==> config.mk <==
export PLATFORM = asap7
export DESIGN_NAME = pipe_addsub
export DESIGN_NICKNAME = d
export VERILOG_FILES = /design/src/rtl/pipe_addsub.sv
export SDC_FILE = /design/constraint.sdc
export NUM_CORES = 1
export LEC_CHECK = 0
export BUFFER_PORTS_ARGS = -buffer_cell BUFx3_ASAP7_75t_R
export CAP_MARGIN = 20
export CORE_UTILIZATION = 30
export CORNER = BC
export CTS_CLUSTER_SIZE = 16
export DETAILED_ROUTE_END_ITERATION = 16
export GPL_ROUTABILITY_DRIVEN = 0
export GPL_TIMING_DRIVEN = 0
export SYNTH_ARGS = -nofsm -noshare
export SYNTH_HDL_FRONTEND = slang
export SYNTH_SLANG_ARGS = --single-unit
==> constraint.sdc <==
# times in ps, capacitances in fF
create_clock -name clk -period 260 [get_ports clk]
set_input_delay 39 -clock clk [delete_from_list [all_inputs] [get_ports clk]]
set_output_delay 39 -clock clk [all_outputs]
set_load 1 [all_outputs]
==> src/rtl/pipe_addsub.sv <==
// Pipelined adder/subtractor: the carry chain is cut into STAGES equal slices, one register each.
// Define PIPE_ADDSUB_SAT_EN to clamp the result on signed overflow (cout/ovf still report the raw sum).
module pipe_addsub #(
  parameter int WIDTH  = 8,
  parameter int STAGES = 2
) (
  input  logic             clk,
  input  logic             rst,
  input  logic             in_valid,
  output logic             in_ready,
  input  logic [WIDTH-1:0] a,
  input  logic [WIDTH-1:0] b,
  input  logic             sub,
  output logic             out_valid,
  input  logic             out_ready,
  output logic [WIDTH-1:0] s,
  output logic             cout,
  output logic             ovf
);
  localparam int SW   = WIDTH / STAGES;
  localparam int LAST = STAGES - 1;

  logic             adv;
  logic             vld_q [STAGES];
  logic             cy_q  [STAGES];
  logic [WIDTH-1:0] a_q   [STAGES];
  logic [WIDTH-1:0] bx_q  [STAGES];
  logic [WIDTH-1:0] s_q   [STAGES];

  // The whole pipeline moves as one: it only freezes when the last stage is blocked.
  assign adv      = !vld_q[LAST] || out_ready;
  assign in_ready = adv;

  genvar gi;
  for (gi = 0; gi < STAGES; gi++) begin : g_stage
    logic             vld_in;
    logic             cy_in;
    logic [WIDTH-1:0] a_in;
    logic [WIDTH-1:0] bx_in;
    logic [WIDTH-1:0] s_in;
    logic [SW:0]      slice_sum;
    logic             vld_d;
    logic             cy_d;
    logic [WIDTH-1:0] a_d;
    logic [WIDTH-1:0] bx_d;
    logic [WIDTH-1:0] s_d;

    if (gi == 0) begin : g_src
      assign vld_in = in_valid && adv;
      assign cy_in  = sub;
      assign a_in   = a;
      assign bx_in  = b ^ {WIDTH{sub}};
      assign s_in   = '0;
    end else begin : g_src
      assign vld_in = vld_q[gi-1];
      assign cy_in  = cy_q[gi-1];
      assign a_in   = a_q[gi-1];
      assign bx_in  = bx_q[gi-1];
      assign s_in   = s_q[gi-1];
    end

    always_comb begin
      slice_sum = {1'b0, a_in[gi*SW +: SW]} + {1'b0, bx_in[gi*SW +: SW]}
                + {{SW{1'b0}}, cy_in};
      vld_d     = vld_in;
      cy_d      = slice_sum[SW];
      a_d       = a_in;
      bx_d      = bx_in;
      s_d       = s_in;
      s_d[gi*SW +: SW] = slice_sum[SW-1:0];
    end

    always_ff @(posedge clk or posedge rst) begin
      if (rst) begin
        vld_q[gi] <= 1'b0;
        cy_q[gi]  <= 1'b0;
        a_q[gi]   <= '0;
        bx_q[gi]  <= '0;
        s_q[gi]   <= '0;
      end else if (adv) begin
        vld_q[gi] <= vld_d;
        cy_q[gi]  <= cy_d;
        a_q[gi]   <= a_d;
        bx_q[gi]  <= bx_d;
        s_q[gi]   <= s_d;
      end
    end
  end

  logic a_msb;
  logic ovf_raw;

  always_comb begin
    a_msb     = a_q[LAST][WIDTH-1];
    ovf_raw   = (a_msb == bx_q[LAST][WIDTH-1]) && (s_q[LAST][WIDTH-1] != a_msb);
    out_valid = vld_q[LAST];
    cout      = cy_q[LAST];
    ovf       = ovf_raw;
    s         = s_q[LAST];
`ifdef PIPE_ADDSUB_SAT_EN
    // Overflow direction follows the sign of A: positive clamps to 011..1, negative to 100..0.
    if (ovf_raw) begin
      s = {a_msb, {(WIDTH-1){!a_msb}}};
    end
`endif
  end

endmodule

==> impl_metrics.yaml, run 1 <==
yosys:
  synth_area_leaders: "DFFASRHQNx1 46%, AO21x1 6.5%, NAND2x1 5.3%"
  yosys_warnings: 1
  seq_area_frac_synth_pct: 45.99
  synth_top_area_share_pct: 45.99
  synthTopCellsByCount: "26 x DFFASRHQNx1, 22 x INVx1, 16 x AO21x1"
  syn-mean-instance-area_um2: 0.1488
  synth-xor-area-share_pct: 9.932
  yosys_register_bits: 26
  netlist_area_um2: 21.43
  synth-compound-area-share_pct: 15.37
  synthArstFlopShare_pct: 100.0
  synth_comb_area_leader: "compound AO/OA/AOI/OAI gates"
  syn_inst: 144
  yosys.area.top_type: "DFFASRHQNx1"
  synthSimpleGateAreaFrac_pct: 14.29
  synth_cell_type_count: 26
  synth_ff_type: "DFFASRHQNx1"
  synth_most_common_cell: "DFFASRHQNx1"
  synthAdderAreaFrac_pct: 6.259
clocking:
  cts_buffer_depth: 2
  holdBufCountCts: 0
  cts_root_buf: "BUFx2"
  clk_pin_slew_worst_paths_ps: 29
  cts_tree: "built"
  clk_latency_ps: 36
  post-cts-setup-buffer-count: 0
  htreeDepth: 1
  cts_resized: 0
  clock-sinks: 26
  cts_buffers: 3
setup_path:
  reg2reg_slack_ps: 46
  crit_top_cell: "BUFx3"
  slowest_stage: "DFFASRHQNx1"
  crit_required_ps: 221
  critical_path_arrival_ps: 184
  r2r-end: "s[7]"
  worstSetupEndpointType: "output port"
  reg2reg_depth: 8
  slowest_delay_ps: 48
  cp_max_fo: 10
  crit_buf_inv: 4
  cp-start-kind: "flop"
  r2r_start: "g_stage[1].bx_d[4]"
  path_delay_family: "buffers and inverters"
  crit_type: "reg2out"
  crit_chain: "NOR2x1 -> INVx1 -> BUFx3 -> BUFx3 -> BUFx3"
sta:
  rsz0062_at_grt: "false"
  worst_slack_ps: 37.27
  relSlewSlack_pct: 51.51
  finalMaxSlewViolations: 0
  clock_skew_ps: 2.731
  worst_pin_slew_ps: 155.2
  max_freq_mhz: 4490
  finalCritPeriodShare_pct: 85.67
  whs_ps: 11.45
  setup_violations: 0
  fin_setup_tns_ps: 0
  finalHoldViolations: 0
  min_period_ps: 222.7
run:
  maxCapViolations: 0
layout:
  multi_input_area_um2: 9.827
  fin_util_pct: 38.67
  seq_area_um2: 9.856
  nFillCells: 377
  drive_gt1_share_pct: 36.95
  diodes: 0
  syn2layout_area_growth_pct: 27.21
  fin_nets: 230
pwr:
  p_int_mw: 0.3259
  p_seq_share_pct: 43.3
  combPwrFrac_pct: 44.7
  p_leak_nw: 13.58
  power.density_nw_per_um2: 17700
  p_sw_mw: 0.1566
  switching_share_pct: 32.45
  clockPowerShare_pct: 12.0
  ir_drop_mv: 2.835
worst_hold_path:
  holdPathStages: 2
  min_to: "g_stage[1].a_d[4]"
  hold_start: "a[4]"
  hp-class: "in2reg"
floorplan:
  dieArea_um2: 109.2
  rows: 31
  die_height_um: 10.45
  ioPinCount: 33
  initial_core_util_pct: 30.40
  die_w_um: 10.45
  core_um2: 70.51
place:
  dp_slack_ps: 47.50
  portBuffers: 31
  place_hpwl_um: 274
route:
  vias: 1324
  drc: 0
  viasPerCell: 4.996
  wire_per_inst_um: 1.306
  wl_um: 346
  antenna_left: 0
  dr.pass1.iters: 2
  drt_iter0_markers: 25
grt:
  track_usage_pct: 4.132
  grt_pass1_wl_um: 584
  grt_pass1_vias: 1305
  overflow: 0
  grt_max_degree: 27
status:
  status: "complete, no violations"
worst register-to-register path, stage delays in order (launching register included):
cell and delay [ps]:
DFFASRHQNx1 43, INVx1 15, FAx1 26, MAJx2 26
MAJx2 20, INVx1 9, FAx1 34, NAND2x1 14
OA21x2 17
state kept, by name, summed over array words and instances (netlist names), 4 cells and up:
register      count
g_stage.bx_d      4
g_stage.a_d       4
g_stage.s_in      4
s                 8
per-stage QoR:
stage	power [mW]	cells	area (um2)
2_1_floorplan	0.3701	169	22.53
3_3_place_gp	0.4303	262	27.05
3_5_place_dp	0.4318	262	27.05
4_1_cts	0.4877	265	27.26
5_1_grt	0.5014	265	27.26
6_report	0.4825	265	27.26
cell type report:
cell class	count	share of cell area, %
buffer	6	2.406
clock buffer	3	0.8021
inverter	23	3.850
multi-input combinational	88	36.04
sequential	26	36.15
tap	62	6.631
tie	26	4.171
timing repair buffer	31	9.947
cells in the final DEF, fill, tap and decap left out:
master,instances
AND2x2,8
AND3x1,2
AO21x1,16
AO221x1,2
AO32x1,1
AOI21x1,2
BUFx12f,1
BUFx2,6
BUFx3,33
DFFASRHQNx1,26
FAx1,4
INVx1,22
INVx4,1
MAJx2,4
NAND2x1,13
NOR2x1,9
OA21x2,9
OA31x2,1
OAI21x1,1
OR2x2,2
OR3x1,1
TIEHIx1,26
XNOR2x1,1
XNOR2x2,3
XOR2x1,2
XOR2x2,7
cells by family after synthesis:
kind of cell,count (synthesis)
and+or+nand+nor,35
AOI/OAI and AO/OA,32
other,1
DFF,26
adders and majority gates,8
buffers and inverters,29
xor gates and xnor gates,13
power by group through the flow:
stage	registers, mW	logic, mW	clock network [mW]
final	0.209	0.216	0.0580
after global routing	0.212	0.228	0.0618
after CTS	0.209	0.219	0.0596
after detailed placement	0.214	0.218	0
after global placement	0.213	0.217	0
after floorplan	0.211	0.159	0
how the worst max path moves through the flow:
stage	cells after the start	endpoint	from
2_1_floorplan	8	s[7]	g_stage[1].bx_d[4]
3_3_place_gp	8	s[7]	g_stage[1].bx_d[4]
3_5_place_dp	8	s[7]	g_stage[1].bx_d[4]
4_1_cts	5	in_ready	out_valid
5_1_grt	5	in_ready	out_valid
6_report	5	in_ready	out_valid
per-layer routing:
metal	up-vias	track usage (%)	part of all wire (%)	wire length [um]
M1	528	-	-	-
M2	726	8.765	40	139
M3	58	8.419	48	165
M4	12	1.396	8.4	29
M5	0	1.606	3.2	11
M6	0	0	0	0
M7	-	0	0	0
Note: power is estimated with default switching activity, not from simulation.
==> inputs of run 2 (changes only) <==
--- a/config.mk
+++ b/config.mk
@@ -7,12 +7,15 @@
 export LEC_CHECK = 0
 export BUFFER_PORTS_ARGS = -buffer_cell BUFx3_ASAP7_75t_R
 export CAP_MARGIN = 20
+export CELL_PAD_IN_SITES_DETAIL_PLACEMENT = 0
+export CELL_PAD_IN_SITES_GLOBAL_PLACEMENT = 2
 export CORE_UTILIZATION = 30
 export CORNER = BC
 export CTS_CLUSTER_SIZE = 16
 export DETAILED_ROUTE_END_ITERATION = 16
 export GPL_ROUTABILITY_DRIVEN = 0
 export GPL_TIMING_DRIVEN = 0
+export PLACE_DENSITY_LB_ADDON = 0.1
 export SYNTH_ARGS = -nofsm -noshare
 export SYNTH_HDL_FRONTEND = slang
 export SYNTH_SLANG_ARGS = --single-unit
==> impl_metrics.yaml, run 2 (synthesis results as in run 1) <==
status:
  status: "complete, no violations"
grt:
  track_usage_pct: 4.495
  overflow: 0
  grt_pass1_vias: 1450
  grt_pass1_wl_um: 617
  grt_max_degree: 27
floorplan:
  dieArea_um2: 109.2
  die_w_um: 10.45
  ioPinCount: 33
  die_height_um: 10.45
  rows: 31
  initial_core_util_pct: 30.40
  core_um2: 70.51
place:
  portBuffers: 31
  place_hpwl_um: 296.9
  dp_slack_ps: 46.26
setup_path:
  reg2reg_depth: 8
  worstSetupEndpointType: "output port"
  cp-start-kind: "flop"
  cp_max_fo: 10
  crit_type: "reg2out"
  critical_path_arrival_ps: 186
  crit_required_ps: 221
worst_hold_path:
  hp-class: "in2reg"
  holdPathStages: 2
sta:
  max_freq_mhz: 4441
  setup_violations: 0
  finalMaxSlewViolations: 0
  worst_slack_ps: 34.84
  clock_skew_ps: 4.382
  rsz0062_at_grt: "false"
  worst_pin_slew_ps: 162.5
  min_period_ps: 225.2
  finalHoldViolations: 0
  fin_setup_tns_ps: 0
  whs_ps: 9.789
  finalCritPeriodShare_pct: 86.60
  relSlewSlack_pct: 49.21
clocking:
  cts_root_buf: "BUFx2"
  cts_buffer_depth: 2
  cts_tree: "built"
  cts_buffers: 3
  holdBufCountCts: 0
  post-cts-setup-buffer-count: 0
  clock-sinks: 26
  htreeDepth: 1
  clk_latency_ps: 37
  cts_resized: 0
  clk_pin_slew_worst_paths_ps: 33
pwr:
  p_leak_nw: 13.74
  power.density_nw_per_um2: 18380
  ir_drop_mv: 3.108
  p_total_mw: 0.5044
route:
  antenna_left: 0
  dr.pass1.iters: 2
  wl_um: 384
  vias: 1378
  drt_iter0_markers: 48
  wire_per_inst_um: 1.444
  drc: 0
  viasPerCell: 5.180
layout:
  largest_reg_flops: 8
  drive_gt1_share_pct: 37.25
  fin_nets: 230
  nFillCells: 365
  seq_area_um2: 9.856
  layout_commonest_cell: "BUFx3"
  syn2layout_area_growth_pct: 28.03
  multi_input_area_um2: 9.827
  diodes: 0
  final_cell_mix: "33 x BUFx3, 26 x DFFASRHQNx1, 26 x TIEHIx1"
run:
  maxCapViolations: 0
[run 2: cell types whose count changed in the layout (fill, tap and decap cells not counted), sizes merged]
cell	before	now
BUF	40	41
[run 2: where the power goes]
part	switching (mW)	internal (mW)
registers	0.0225	0.187
clock network	0.0450	0.0332
logic	0.0936	0.123
total	0.161	0.343
[run 2: per-stage QoR]
stage / cell area [um2] / utilization (%) / std cells
CTS: 27.44 / 38.92 / 266
global placement: 27.05 / 38.36 / 262
detailed placement: 27.05 / 38.36 / 262
floorplan: 22.53 / - / 169
global route: 27.44 / 38.92 / 266
finish: 27.44 / 38.92 / 266
[run 2: worst paths after layout]
path	slack, ps	to	startpoint
max in group asynchronous	196	g_stage[1].a_d[5]	rst
worst max register to register	44	s[7]	g_stage[1].bx_d[4]
worst min register to register	40	out_valid	g_stage[1].vld_d
min in group asynchronous	36	out_valid	rst
worst min-delay path	10	g_stage[1].vld_d	in_valid
worst max-delay path	35	in_ready	out_valid
[run 2: area by class of cell]
type                       instances  share of cell area [%]
buffer                             6                   2.391
timing repair buffer              31                   9.883
multi-input combinational         88                   35.81
sequential                        26                   35.92
clock buffer                       4                   1.435
inverter                          23                   3.826
tie                               26                   4.145
tap                               62                   6.589
[run 2: per-layer routing]
layer / wire length (um) / track usage [%] / part of all wire (%) / vias to the layer above
M1: - / - / - / 529
M2: 143 / 8.621 / 37 / 767
M3: 191 / 9.699 / 50 / 63
M4: 28 / 1.249 / 7.3 / 19
M5: 20 / 2.333 / 5.2 / 0
M6: 0 / 0 / 0 / 0
M7: 0 / 0 / 0 / -
[run 2: worst max-delay path: stages, from the launching register on]
cell,delay [ps]
DFFASRHQNx1,49
NOR2x1,21
INVx1,13
BUFx3,23
BUFx3,24
BUFx3,16
==> inputs of run 3 (changes only) <==
--- a/config.mk
+++ b/config.mk
@@ -5,11 +5,13 @@
 export SDC_FILE = /design/constraint.sdc
 export NUM_CORES = 1
 export LEC_CHECK = 0
+export ABC_AREA = 1
 export BUFFER_PORTS_ARGS = -buffer_cell BUFx3_ASAP7_75t_R
 export CAP_MARGIN = 20
 export CELL_PAD_IN_SITES_DETAIL_PLACEMENT = 0
 export CELL_PAD_IN_SITES_GLOBAL_PLACEMENT = 2
-export CORE_UTILIZATION = 30
+export CORE_MARGIN = 1.2
+export CORE_UTILIZATION = 36
 export CORNER = BC
 export CTS_CLUSTER_SIZE = 16
 export DETAILED_ROUTE_END_ITERATION = 16
==> impl_metrics.yaml, run 3 <==
status:
  status: "complete, no violations"
floorplan:
  initial_core_util_pct: 37.41
  core_um2: 58.38
  rows: 28
  die_height_um: 10.19
  die_w_um: 10.19
  dieArea_um2: 103.8
  ioPinCount: 33
grt:
  grt_max_degree: 27
  overflow: 0
  grt_pass1_wl_um: 638
  track_usage_pct: 4.840
  grt_pass1_vias: 1435
yosys:
  synth_most_common_cell: "DFFASRHQNx1"
  synth_cell_type_count: 24
  syn_inst: 154
  synthArstFlopShare_pct: 100.0
  synth_top_area_share_pct: 45.13
  synthTopCellsByCount: "26 x DFFASRHQNx1, 25 x INVx1, 23 x AO21x1"
  syn-mean-instance-area_um2: 0.1418
  netlist_area_um2: 21.84
  yosys.area.top_type: "DFFASRHQNx1"
  synth_ff_type: "DFFASRHQNx1"
  seq_area_frac_synth_pct: 45.13
  yosys_register_bits: 26
  synth_area_leaders: "DFFASRHQNx1 45%, AO21x1 9.2%, NOR2x1 8.0%"
  yosys_warnings: 1
route:
  antenna_left: 0
  wl_um: 380
  vias: 1414
  drc: 0
  drt_iter0_markers: 26
  viasPerCell: 5.237
  dr.pass1.iters: 3
  wire_per_inst_um: 1.407
clocking:
  cts_buffer_depth: 2
  cts_tree: "built"
  holdBufCountCts: 0
  clock-sinks: 26
  post-cts-setup-buffer-count: 0
  cts_buffers: 3
  htreeDepth: 1
  cts_resized: 0
  cts_root_buf: "BUFx2"
  clk_latency_ps: 38
  clk_pin_slew_worst_paths_ps: 35
sta:
  finalCritPeriodShare_pct: 81.88
  finalMaxSlewViolations: 0
  setup_violations: 0
  relSlewSlack_pct: 50.06
  finalHoldViolations: 0
  worst_pin_slew_ps: 159.8
  max_freq_mhz: 4697
  min_period_ps: 212.9
  fin_setup_tns_ps: 0
  clock_skew_ps: 3.615
  rsz0062_at_grt: "false"
  whs_ps: 7.596
worst_hold_path:
  holdPathStages: 2
  hp-class: "in2reg"
layout:
  nFillCells: 335
  final_cell_mix: "31 x BUFx3, 26 x DFFASRHQNx1, 26 x TIEHIx1"
  post-route-cell-area_um2: 27.57
  seq_area_um2: 9.856
  fin_nets: 240
  largest_reg_flops: 8
  syn2layout_area_growth_pct: 26.23
  drive_gt1_share_pct: 30.84
  layout_commonest_cell: "BUFx3"
  fin_cells: 270
  fin_util_pct: 47.23
  multi_input_area_um2: 10.21
  diodes: 0
run:
  maxCapViolations: 0
place:
  dp_cells: 266
  dpl_cell_area_um2: 27.28
  place_hpwl_um: 296.1
  portBuffers: 31
setup_path:
  reg2reg_depth: 7
  crit_required_ps: 221
  worstSetupEndpointType: "output port"
  critical_path_arrival_ps: 174
  cp-start-kind: "flop"
  cp_max_fo: 10
  crit_type: "reg2out"
pwr:
  ir_drop_mv: 2.610
  power.density_nw_per_um2: 17880
  p_leak_nw: 13.16
[run 3: cell count changes in the layout (fill, tap and decap cells not counted), moves of 3 or more]
cell,previous run,this run
AOI21x1,2,6
MAJx2,4,0
OA21x2,9,0
NOR2x1,9,20
NAND2x1,13,9
AO21x1,16,23
INVx1,22,25
OAI21x1,1,5
[run 3: power by group]
group	total, mW	switching (mW)	leakage (nW)	internal, mW
combinational	0.219	0.102	9.93	0.117
sequential	0.207	0.0225	3.05	0.185
clock	0.0671	0.0489	0.179	0.0182
total	0.493	0.173	13.2	0.320
[run 3: layout make-up]
type / instances / share of cell area (%)
tie: 26 / 4.125
tap: 56 / 5.923
inverter: 27 / 4.442
timing repair buffer: 31 / 9.836
clock inverter: 1 / 0.2644
multi-input combinational: 94 / 37.02
sequential: 26 / 35.75
buffer: 6 / 1.851
clock buffer: 3 / 0.7932
[run 3: kinds of logic (layout without fill, tap and decap cells)]
logic type,count (synthesis),count (layout),share of synthesized area (%)
AOI/OAI and AO/OA,38,38,17.42
other,1,26,0.2003
xor gates and xnor gates,12,12,9.012
and+or+nand+nor,40,40,16.56
DFF,26,26,45.13
adders and majority gates,4,4,3.738
buffers and inverters,33,68,7.944
[run 3: stage by stage]
step	total power, mW	setup WS [ps]
detailed placement	0.4322	64.74
floorplan	0.3691	72.31
CTS	0.4965	44.79
finish	0.4929	47.11
global route	0.5130	39.51
global placement	0.4302	64.84
[run 3: per-layer routing]
metal,wire length [um],global-route usage (%)
M7,0,0
M6,0,0
M5,15,1.832
M4,30,1.522
M3,190,10.25
M2,144,9.866
[run 3: critical path, cell delays in order, from the launching register on]
cell and delay [ps]:
DFFASRHQNx1 49, NOR2x1 13, INVx1 23, BUFx2 32
BUFx3 18
[run 3: path summary, 6_finish.rpt]
check	to	slack, ps	from
max reg2reg	s[7]	62	g_stage[1].bx_d[4]
min in group asynchronous	bx_q[7]	35	rst
max in group asynchronous	out_valid	198	rst
max	in_ready	47	out_valid
min reg2reg	out_valid	39	g_stage[1].vld_d
min	g_stage[1].a_d[7]	8	a[7]
